--- src/rtl/ulx3s_pkg.sv ---
// ============================================================================
// Module      : ulx3s_pkg
// Description : Board-level constants shared by the ULX3S button/LED logic.
// Revision    : 1.0 - initial release
// ============================================================================
`default_nettype none

package ulx3s_pkg;

    localparam int unsigned NUM_BTN        = 7;
    localparam int unsigned CLK_HZ         = 25000000;
    localparam logic [NUM_BTN-1:0] BTN_ACTIVE_LOW = 7'b0000001;
    localparam int unsigned DEBOUNCE_10MS  = CLK_HZ / 100;

    function automatic int unsigned max_u(input int unsigned a, input int unsigned b);
        return (a > b) ? a : b;
    endfunction

endpackage

`default_nettype wire

--- src/rtl/debounce_bit.sv ---
// ============================================================================
// Module      : debounce_bit
// Description : One button channel: polarity fix, 2-flop sync, stability
//               counter, press/release pulses. Auto-repeat under
//               BTN_DEBOUNCE_REPEAT_EN.
// Revision    : 1.0 - initial release
// ============================================================================
`default_nettype none

module debounce_bit
    import ulx3s_pkg::*;
#(
    parameter int unsigned DEBOUNCE_CYCLES = DEBOUNCE_10MS,
    parameter logic        ACTIVE_LOW      = 1'b0,
    parameter int unsigned REPEAT_DELAY    = 12500000,
    parameter int unsigned REPEAT_PERIOD   = 2500000
) (
    input  logic i_clk,
    input  logic i_reset,
    input  logic i_btn,
    output logic o_btn,
    output logic o_press,
    output logic o_release
);

    localparam int unsigned      CW     = $clog2(DEBOUNCE_CYCLES);
    localparam logic [CW-1:0]    C_LAST = CW'(DEBOUNCE_CYCLES - 1);

    logic          sync1_q, sync2_q;
    logic          acc_q, acc_d;
    logic [CW-1:0] cnt_q, cnt_d;
    logic          press_q, press_d;
    logic          release_q, release_d;
    logic          w_accept;

    // Any cycle where the synced level agrees with the accepted one restarts the count.
    always_comb begin
        acc_d    = acc_q;
        cnt_d    = cnt_q;
        w_accept = 1'b0;
        if (sync2_q == acc_q) begin
            cnt_d = '0;
        end else if (cnt_q == C_LAST) begin
            w_accept = 1'b1;
            acc_d    = sync2_q;
            cnt_d    = '0;
        end else begin
            cnt_d = cnt_q + 1'b1;
        end
    end

    assign release_d = w_accept & ~sync2_q;

`ifdef BTN_DEBOUNCE_REPEAT_EN
    localparam int unsigned   RW            = $clog2(max_u(REPEAT_DELAY, REPEAT_PERIOD));
    localparam logic [RW-1:0] C_DELAY_LAST  = RW'(REPEAT_DELAY - 1);
    localparam logic [RW-1:0] C_PERIOD_LAST = RW'(REPEAT_PERIOD - 1);

    logic [RW-1:0] rep_cnt_q, rep_cnt_d;
    logic          rep_arm_q, rep_arm_d;
    logic          w_rep_fire;

    // rep_arm_q selects the initial delay versus the steady repeat period.
    always_comb begin
        rep_cnt_d  = rep_cnt_q;
        rep_arm_d  = rep_arm_q;
        w_rep_fire = 1'b0;
        if (!acc_d || w_accept) begin
            rep_cnt_d = '0;
            rep_arm_d = 1'b0;
        end else if (rep_cnt_q == (rep_arm_q ? C_PERIOD_LAST : C_DELAY_LAST)) begin
            w_rep_fire = 1'b1;
            rep_cnt_d  = '0;
            rep_arm_d  = 1'b1;
        end else begin
            rep_cnt_d = rep_cnt_q + 1'b1;
        end
    end

    always_ff @(posedge i_clk) begin
        if (i_reset) begin
            rep_cnt_q <= '0;
            rep_arm_q <= 1'b0;
        end else begin
            rep_cnt_q <= rep_cnt_d;
            rep_arm_q <= rep_arm_d;
        end
    end

    assign press_d = (w_accept & sync2_q) | w_rep_fire;
`else
    assign press_d = w_accept & sync2_q;
`endif

    always_ff @(posedge i_clk) begin
        if (i_reset) begin
            sync1_q   <= 1'b0;
            sync2_q   <= 1'b0;
            acc_q     <= 1'b0;
            cnt_q     <= '0;
            press_q   <= 1'b0;
            release_q <= 1'b0;
        end else begin
            sync1_q   <= i_btn ^ ACTIVE_LOW;
            sync2_q   <= sync1_q;
            acc_q     <= acc_d;
            cnt_q     <= cnt_d;
            press_q   <= press_d;
            release_q <= release_d;
        end
    end

    assign o_btn     = acc_q;
    assign o_press   = press_q;
    assign o_release = release_q;

endmodule

`default_nettype wire

--- src/rtl/button_debounce.sv ---
// ============================================================================
// Module      : button_debounce
// Description : N_BTN independent debounce channels for the ULX3S buttons.
//               Optional auto-repeat: define BTN_DEBOUNCE_REPEAT_EN.
// Revision    : 1.0 - initial release
// ============================================================================
`default_nettype none

module button_debounce
    import ulx3s_pkg::*;
#(
    parameter int unsigned         N_BTN           = NUM_BTN,
    parameter int unsigned         DEBOUNCE_CYCLES = DEBOUNCE_10MS,
    parameter logic [N_BTN-1:0]    ACTIVE_LOW_MASK = BTN_ACTIVE_LOW,
    parameter int unsigned         REPEAT_DELAY    = 12500000,
    parameter int unsigned         REPEAT_PERIOD   = 2500000
) (
    input  logic             i_clk,
    input  logic             i_reset,
    input  logic [N_BTN-1:0] i_btn,
    output logic [N_BTN-1:0] o_btn,
    output logic [N_BTN-1:0] o_press,
    output logic [N_BTN-1:0] o_release
);

    generate
        for (genvar g = 0; g < N_BTN; g++) begin : g_chan
            debounce_bit #(
                .DEBOUNCE_CYCLES (DEBOUNCE_CYCLES),
                .ACTIVE_LOW      (ACTIVE_LOW_MASK[g]),
                .REPEAT_DELAY    (REPEAT_DELAY),
                .REPEAT_PERIOD   (REPEAT_PERIOD)
            ) u_bit (
                .i_clk     (i_clk),
                .i_reset   (i_reset),
                .i_btn     (i_btn[g]),
                .o_btn     (o_btn[g]),
                .o_press   (o_press[g]),
                .o_release (o_release[g])
            );
        end
    endgenerate

endmodule

`default_nettype wire

--- config.mk ---
export PLATFORM = asap7
export DESIGN_NAME = button_debounce
export DESIGN_NICKNAME = d
export VERILOG_FILES = /design/src/rtl/ulx3s_pkg.sv /design/src/rtl/debounce_bit.sv /design/src/rtl/button_debounce.sv
export SDC_FILE = /design/constraint.sdc
export NUM_CORES = 1
export LEC_CHECK = 0
export ABC_AREA = 0
export BUFFER_PORTS_ARGS = -buffer_cell BUFx4_ASAP7_75t_R
export CAP_MARGIN = 20
export CORE_UTILIZATION = 56
export CORNER = TC
export CTS_CLUSTER_DIAMETER = 30
export DETAILED_ROUTE_END_ITERATION = 12
export MAX_ROUTING_LAYER = M5
export PLACE_DENSITY = 0.75
export SLEW_MARGIN = 20
export SYNTH_ARGS = -nofsm -noshare
export SYNTH_HDL_FRONTEND = slang
export SYNTH_SLANG_ARGS = --single-unit
--- constraint.sdc ---
# times in ps, capacitances in fF
create_clock -name i_clk -period 330 [get_ports i_clk]
set_input_delay 16.5 -clock i_clk [delete_from_list [all_inputs] [get_ports i_clk]]
set_output_delay 16.5 -clock i_clk [all_outputs]
set_load 5 [all_outputs]
==> flow_metrics.env, run 1 <==
export IMPL_route_detailed_drc=0
export IMPL_cts_setup_buffers=0
export IMPL_yosysUniqueCellTypes=23
export IMPL_die_w_um=15.2
export IMPL_start_util=0.572
export IMPL_grt_pass1_vias=5729
export IMPL_routed_wl_um=1390
export IMPL_crit_arrival_ps=378
export IMPL_clock_sinks=161
export IMPL_peakVddDrop_mv=4.35
export IMPL_powerDensity_nw_per_um2=10900
export IMPL_wl_m3_um=691
export IMPL_fp_dieH_um=15.2
export IMPL_grt_pass1_wl_um=2450
export IMPL_clockBufferDepth=2
export IMPL_status="completed"
export IMPL_drtAntennaViolNets=0
export IMPL_ys_seq_area_frac=0.483
export IMPL_gp_congestion=0.569
export IMPL_drive_gt1_frac=0.272
export IMPL_cts_made_buffers=17
export IMPL_synth_area_um2=97.2
export IMPL_hold_viol=0
export IMPL_dp_hpwl_um=984
export IMPL_via_count=5947
export IMPL_drt_iter0_markers=168
export IMPL_use_m2=0.183
export IMPL_hold_ws_ps=4.72
export IMPL_setup_violations=0
export IMPL_crit_fanout=6
export IMPL_clockRootBuffer="BUFx4"
export IMPL_syn_area_per_cell_um2=0.136
export IMPL_crit_type="flip-flop to flip-flop"
export IMPL_wl_m4_um=63
export IMPL_area_growth_pct=13.4
export IMPL_fin_crit_ps=309
export IMPL_period_share=0.938
export IMPL_routed_via_density=6.77
export IMPL_clk_pin_slew_ps=15
export IMPL_yosysWarningCount=1
export IMPL_grt_overflow=0
export IMPL_hold_class="input pin to flip-flop"
export IMPL_wl_per_cell_um=1.58
export IMPL_skew_ps=5.73
export IMPL_fill_cells=819
export IMPL_drt_pass1_iterations=4
export IMPL_gr_max_usage_layer="M2"
export IMPL_leakagePower_nw=104
export IMPL_ys_ff_latch=161
export IMPL_rsz0062_at_grt="no"
export IMPL_tightest_slew_ps=121
export IMPL_max_slew_margin=0.623
export IMPL_dieArea_um2=230
export IMPL_grt_usage=0.102
export IMPL_cp_start_kind="flip-flop"
export IMPL_maxCapViolCount=0
export IMPL_synthCells=713
export IMPL_grt_max_degree=18
export IMPL_worstPathRequired_ps=399
export IMPL_fmax_mhz=3230
export IMPL_fin_setup_tns_ps=0
export IMPL_worstSetupEndpointType="flip-flop"
export IMPL_mostFrequentLayoutCells="DFFHQNx1 (161), AND3x1 (100), NAND2x1 (84)"
export IMPL_final_common_cell="DFFHQNx1"
export IMPL_wl_m2_um=617
export IMPL_m4_usage=0.0276
export IMPL_port_buffers=29
export IMPL_syn_num_nets=722
export IMPL_diodes=0
export IMPL_core_area_um2=170
export IMPL_clk_latency_ps=84
export IMPL_finalMaxSlewViolations=0
export IMPL_rows=48
export IMPL_htreeDepth=4
export IMPL_ios=30
export IMPL_layout_nets=780
export IMPL_grt_m3_usage=0.155
export IMPL_cts_tree="built"
## kinds of logic after synthesis
logic type / Yosys count / share of synthesized area
xor gates and xnor gates: 32 / 0.0529
DFF: 161 / 0.483
and+or+nand+nor: 397 / 0.376
buffers and inverters: 93 / 0.0520
AOI/OAI and AO/OA: 30 / 0.0358
## sequential cells by signal (all words and copies together), names as in the netlist
signal	flops
g_chan.u_bit.cnt_q	126
g_chan.u_bit.o_btn	7
g_chan.u_bit.o_press	7
g_chan.u_bit.o_release	7
g_chan.u_bit.sync1_q	7
g_chan.u_bit.sync2_q	7
## cell type report
| type | count | area, µm² | area share |
|---|---|---|---|
| Inverter | 59 | 2.58 | 0.0234 |
| Clock buffer | 29 | 6.04 | 0.0547 |
| Tap cell | 96 | 2.80 | 0.0254 |
| Timing Repair Buffer | 73 | 6.47 | 0.0587 |
| Multi-Input combinational cell | 459 | 45.2 | 0.410 |
| Clock inverter | 2 | 0.204 | 0.00185 |
| Sequential cell | 161 | 46.9 | 0.426 |
## worst paths after layout
path	start	depth (start not counted)	end	slack, ps
worst max-delay path	g_chan[5].u_bit.cnt_q[0]	5	g_chan[5].u_bit.cnt_q[17]	21
worst max register to register	g_chan[5].u_bit.cnt_q[0]	5	g_chan[5].u_bit.cnt_q[17]	21
worst min-delay path	i_reset	4	g_chan[6].u_bit.sync2_q	5
worst min register to register	g_chan[0].u_bit.sync1_q	1	g_chan[0].u_bit.sync2_q	48
## per-layer routing
layer | share of wire | vias to the layer above
M5 | 0.014 | 0
M7 | 0 | -
M6 | 0 | 0
M2 | 0.44 | 3207
M3 | 0.50 | 179
M4 | 0.045 | 24
M1 | - | 2537
## critical path, cell delays in order, from the launching register on
cell      delay [ps]
DFFHQNx1          71
OR5x1             62
OR4x1             58
OR4x1             48
XOR2x2            36
AND2x2            19
## timing repair
action / 4_1_cts / 5_1_grt
gates resized for setup: 0 / 0
hold buffers: 23 / 0
endpoints found under the hold margin: 14 / 0
## cells in the mapped netlist
master / instances / area share
AND2x2: 39 / 0.035
AND3x1: 100 / 0.090
AND3x2: 1 / 0.0010
AND4x1: 13 / 0.014
AND5x1: 6 / 0.0072
AOI21x1: 2 / 0.0024
BUFx2: 34 / 0.025
DFFHQNx1: 161 / 0.48
INVx1: 59 / 0.027
NAND2x1: 84 / 0.076
NAND3x1: 1 / 0.0016
NOR2x1: 17 / 0.015
NOR3x1: 4 / 0.0066
OA211x2: 8 / 0.0096
OA21x2: 1 / 0.0010
OAI21x1: 19 / 0.023
OR2x2: 29 / 0.026
OR3x1: 48 / 0.043
OR4x1: 34 / 0.036
OR5x1: 21 / 0.025
XNOR2x1: 1 / 0.0018
XNOR2x2: 5 / 0.0082
XOR2x2: 26 / 0.043
## power by group
group | total (mW) | switching (mW) | internal, mW | leakage (nW)
clock network | 0.594 | 0.211 | 0.383 | 9.31
logic | 0.0222 | 0.0104 | 0.0118 | 59.5
registers | 0.585 | 0.00293 | 0.582 | 35.3
## through the flow
step	instance area (µm²)	instances	worst slack [ps]	power [mW]	utilization
6_report	110	879	20.6	1.20	0.648
5_1_grt	110	879	13.4	1.23	0.648
3_5_place_dp	102	825	22.5	0.622	0.602
2_1_floorplan	97.2	713	17.0	0.617	-
4_1_cts	110	879	22.2	1.21	0.648
3_3_place_gp	102	825	26.1	0.621	0.602
No activity file was read; power rests on OpenSTA's default activity.
==> run 2, diff against run 1 <==
Settings changed: CTS_BUF_LIST from default to BUFx8_ASAP7_75t_R, CTS_CLUSTER_DIAMETER 30 to default.
==> run 2 against run 1 <==
Against the previous run: power decreased by 16%; critical path depth unchanged; routed wire length shrank 1.4%; via count decreased by 1.8%; highest routed layer unchanged.
==> flow_metrics.env, run 2 (same netlist as run 1, synthesis figures left out) <==
export IMPL_cts_resized=0
export IMPL_grt_pass1_wl_um=2410
export IMPL_fmax_mhz=3250
export IMPL_fill_cells=856
export IMPL_skew_ps=4.13
export IMPL_leakagePower_nw=99.4
export IMPL_htreeDepth=4
export IMPL_ios=30
export IMPL_mostFrequentLayoutCells="DFFHQNx1 (161), AND3x1 (100), NAND2x1 (84)"
export IMPL_finalMaxSlewViolations=0
export IMPL_grt_overflow=0
export IMPL_setup_violations=0
export IMPL_cts_setup_buffers=0
export IMPL_dieArea_um2=230
export IMPL_powerDensity_nw_per_um2=9350
export IMPL_rsz0062_at_grt="no"
export IMPL_layout_nets=772
export IMPL_cts_made_buffers=17
export IMPL_crit_arrival_ps=357
export IMPL_fin_setup_tns_ps=0
export IMPL_crit_type="flip-flop to flip-flop"
export IMPL_total_power_mw=1.00
export IMPL_path_cells="OR5x1 > OR4x1 > OR4x1 > XOR2x2 > AND2x2"
export IMPL_hold_class="input pin to flip-flop"
export IMPL_clock_sinks=161
export IMPL_tightest_slew_ps=120
export IMPL_grt_pass1_vias=5660
export IMPL_rows=48
export IMPL_diodes=0
export IMPL_fin_crit_ps=308
export IMPL_worstPathRequired_ps=380
export IMPL_drtAntennaViolNets=0
export IMPL_drt_iter0_markers=138
export IMPL_drive_gt1_frac=0.261
export IMPL_route_detailed_drc=0
export IMPL_port_buffers=29
export IMPL_fp_dieH_um=15.2
export IMPL_die_w_um=15.2
export IMPL_final_common_cell="DFFHQNx1"
export IMPL_hold_viol=0
export IMPL_peakVddDrop_mv=3.20
export IMPL_max_slew_margin=0.624
export IMPL_cp_start_kind="flip-flop"
export IMPL_clockRootBuffer="BUFx8"
export IMPL_via_count=5839
export IMPL_start_util=0.572
export IMPL_routed_wl_um=1370
export IMPL_clk_latency_ps=63
export IMPL_dp_cells=825
export IMPL_reg2reg_slack_ps=22
export IMPL_maxCapViolCount=0
export IMPL_area_growth_pct=10.5
export IMPL_grt_usage=0.101
export IMPL_stdcell_count=871
export IMPL_crit_fanout=6
export IMPL_wl_per_cell_um=1.58
export IMPL_status="completed"
export IMPL_grt_max_degree=18
export IMPL_core_area_um2=170
export IMPL_routed_via_density=6.70
export IMPL_clk_pin_slew_ps=16
export IMPL_drt_pass1_iterations=3
export IMPL_largest_reg_flops=126
export IMPL_largest_register="g_chan.u_bit.cnt_q"
export IMPL_dp_hpwl_um=984
export IMPL_cp_slowest_cell="DFFHQNx1"
export IMPL_cp_common_cell="OR4x1"
export IMPL_gp_congestion=0.569
export IMPL_clockBufferDepth=2
export IMPL_critical_path_max_stage_delay_ps=71
export IMPL_period_share=0.933
export IMPL_cts_tree="built"
export IMPL_worstSetupEndpointType="flip-flop"
## run 2: cell types whose count changed in the layout (fill, tap and decap cells not counted), sizes merged
cell / change
BUF: -19
INV: +11
## run 2: worst max-delay path: cells and delay by family (launching register included)
kind | cells | cell delay (ps)
simple gates | 4 | 187
xor+xnor | 1 | 36
flops | 1 | 71
## run 2: per-stage QoR
stage	setup WS (ps)	instance area (µm²)	util	hold WS, ps
4_1_cts	23.7	107	0.632	8.31
5_1_grt	13.7	107	0.632	7.76
3_5_place_dp	22.5	102	0.602	35.0
2_1_floorplan	17.0	97.2	-	12.0
6_report	22.1	107	0.632	9.38
3_3_place_gp	26.1	102	0.602	34.6
## run 2: where the power goes
group | total [mW] | switching [mW] | internal, mW
logic | 0.0206 | 0.00998 | 0.0106
registers | 0.584 | 0.00293 | 0.581
clock network | 0.400 | 0.202 | 0.197
## run 2: area by class of cell
| class | count | area [µm²] | area share |
|---|---|---|---|
| flip-flops and latches | 161 | 46.9 | 0.437 |
| clock buffers | 18 | 3.15 | 0.0293 |
| inverters | 59 | 2.58 | 0.0240 |
| multi-input cells | 459 | 45.2 | 0.421 |
| well taps | 96 | 2.80 | 0.0260 |
| clock inverters | 13 | 0.889 | 0.00828 |
| repair buffers | 65 | 5.89 | 0.0548 |
## run 2: worst paths after layout
path	startpoint	endpoint	depth (start not counted)
setup reg to reg	g_chan[5].u_bit.cnt_q[0]	g_chan[5].u_bit.cnt_q[17]	5
hold reg to reg	g_chan[3].u_bit.sync1_q	g_chan[3].u_bit.sync2_q	1
hold / removal	i_reset	g_chan[6].u_bit.sync2_q	3
setup / recovery	g_chan[5].u_bit.cnt_q[0]	g_chan[5].u_bit.cnt_q[17]	5
## run 2: timing repair
action	in CTS	in global routing
hold buffers	15	0
setup endpoints to repair	0	0
hold endpoints to repair	7	0
## run 2: metal layers
layer	global-route usage	part of all wire	routed length [µm]	vias up
M1	-	-	-	2521
M2	0.181	0.44	611	3156
M3	0.151	0.49	679	141
M4	0.0278	0.046	63	21
M5	0.0196	0.015	20	0
M6	-	0	0	0
M7	-	0	0	-
==> run 3, diff against run 2 <==
Settings changed: PLACE_DENSITY 0.75 to 0.84.
==> run 3 against run 2 <==
Against the previous run: die area unchanged; worst hold slack got worse by 3.2 ps; final area hardly changed; highest routed layer unchanged; routed wire length up 0.80%; critical path depth unchanged; non-clock buffer count down 2.
==> flow_metrics.env, run 3 (same netlist as run 1, synthesis figures left out) <==
export IMPL_area_growth_pct=10.6
export IMPL_setup_violations=0
export IMPL_cts_tree="built"
export IMPL_reg2reg_slack_ps=18
export IMPL_drive_gt1_frac=0.260
export IMPL_status="completed"
export IMPL_mostFrequentLayoutCells="DFFHQNx1 (161), AND3x1 (100), NAND2x1 (84)"
export IMPL_gp_congestion=0.588
export IMPL_core_area_um2=170
export IMPL_clk_pin_slew_ps=18
export IMPL_dieArea_um2=230
export IMPL_clockRootBuffer="BUFx8"
export IMPL_grt_pass1_vias=5656
export IMPL_tightest_slew_ps=123
export IMPL_die_w_um=15.2
export IMPL_routed_via_density=6.88
export IMPL_clk_latency_ps=64
export IMPL_layout_nets=770
export IMPL_hold_class="input pin to flip-flop"
export IMPL_r2r_start="g_chan[0].u_bit.cnt_q[0]"
export IMPL_finalMaxSlewViolations=0
export IMPL_via_count=5987
export IMPL_whs_path_depth=3
export IMPL_drtAntennaViolNets=0
export IMPL_drt_iter0_markers=196
export IMPL_postLayoutSetupSlackWorst_ps=17.5
export IMPL_period_share=0.947
export IMPL_cp_start_kind="flip-flop"
export IMPL_routed_wl_um=1390
export IMPL_grt_usage=0.0986
export IMPL_rsz0062_at_grt="no"
export IMPL_diodes=0
export IMPL_fp_dieH_um=15.2
export IMPL_crit_fanout=9
export IMPL_maxCapViolCount=0
export IMPL_fmax_mhz=3200
export IMPL_crit_start="g_chan[0].u_bit.cnt_q[0]"
export IMPL_drt_pass1_iterations=3
export IMPL_pre_cts_slack_ps=19.5
export IMPL_cts_resized=0
export IMPL_clock_sinks=161
export IMPL_postCtsHoldBufs=16
export IMPL_dp_hpwl_um=1000
export IMPL_grt_max_degree=19
export IMPL_grt_pass1_wl_um=2350
export IMPL_total_power_mw=1.03
export IMPL_clockBufferDepth=2
export IMPL_largest_reg_flops=126
export IMPL_final_common_cell="DFFHQNx1"
export IMPL_peakVddDrop_mv=3.21
export IMPL_ff2ff_path_depth=5
export IMPL_largest_register="g_chan.u_bit.cnt_q"
export IMPL_fin_crit_ps=312
export IMPL_min_to="g_chan[1].u_bit.sync2_q"
export IMPL_ios=30
export IMPL_hold_ws_ps=6.17
export IMPL_crit_arrival_ps=364
export IMPL_wl_per_cell_um=1.59
export IMPL_hold_viol=0
export IMPL_powerDensity_nw_per_um2=9540
export IMPL_grt_overflow=0
export IMPL_crit_type="flip-flop to flip-flop"
export IMPL_max_slew_margin=0.615
export IMPL_final_design_area_no_fill_um2=108
export IMPL_placed_area_um2=102
export IMPL_worstSetupEndpointType="flip-flop"
export IMPL_timing_rr_end="g_chan[0].u_bit.cnt_q[10]"
export IMPL_route_detailed_drc=0
export IMPL_worstHoldStart="i_reset"
export IMPL_fin_setup_tns_ps=0
export IMPL_worstPathRequired_ps=382
export IMPL_start_util=0.572
export IMPL_cts_made_buffers=17
export IMPL_skew_ps=4.73
export IMPL_rows=48
export IMPL_htreeDepth=4
export IMPL_leakagePower_nw=99.4
export IMPL_port_buffers=29
export IMPL_cts_setup_buffers=0
==> run 3: cell count changes in the layout (fill, tap and decap cells not counted) <==
cell,previous run,this run
INVx4,3,2
BUFx2,15,16
INVx5,2,1
INVx3,0,4
INVx2,5,2
BUFx8,18,20
BUFx3,21,18
==> run 3: worst max-delay path, stage by stage (launching register included) <==
cell	delay [ps]
DFFHQNx1	68
OR5x1	61
OR4x1	67
OR3x1	46
XOR2x2	38
AND2x2	19
==> run 3: where the power goes <==
| part | internal [mW] | total (mW) | switching (mW) |
|---|---|---|---|
| clock network | 0.217 | 0.422 | 0.205 |
| logic | 0.0104 | 0.0207 | 0.0102 |
| registers | 0.581 | 0.584 | 0.00273 |
| total | 0.808 | 1.03 | 0.218 |
==> run 3: stage by stage <==
stage,std cells,utilization
3_3_place_gp,822,0.600
4_1_cts,870,0.632
6_report,870,0.632
2_1_floorplan,713,-
5_1_grt,870,0.632
3_5_place_dp,822,0.600
==> run 3: final cells by class <==
class	count	area (µm²)
timing repair buffer	63	5.70
sequential	161	46.9
clock inverter	12	0.816
fill	813	62.5
multi-input combinational	459	45.2
clock buffer	20	3.50
inverter	59	2.58
tap	96	2.80
==> run 3: worst max path at each step <==
| stage | to | slack [ps] | depth (start not counted) |
|---|---|---|---|
| 2_1_floorplan | g_chan[4].u_bit.cnt_q[16] | 17 | 5 |
| 5_1_grt | g_chan[5].u_bit.cnt_q[17] | 13 | 5 |
| 4_1_cts | g_chan[0].u_bit.cnt_q[10] | 20 | 5 |
| 6_report | g_chan[0].u_bit.cnt_q[10] | 18 | 5 |
| 3_5_place_dp | g_chan[0].u_bit.cnt_q[10] | 20 | 5 |
| 3_3_place_gp | g_chan[0].u_bit.cnt_q[10] | 25 | 5 |
==> run 3: routing by layer <==
| metal | global-route usage | wire (µm) | vias up |
|---|---|---|---|
| M7 | - | 0 | - |
| M2 | 0.166 | 568 | 3213 |
| M6 | - | 0 | 0 |
| M5 | 0.0253 | 30 | 0 |
| M4 | 0.0216 | 75 | 33 |
| M1 | - | - | 2518 |
| M3 | 0.155 | 710 | 223 |
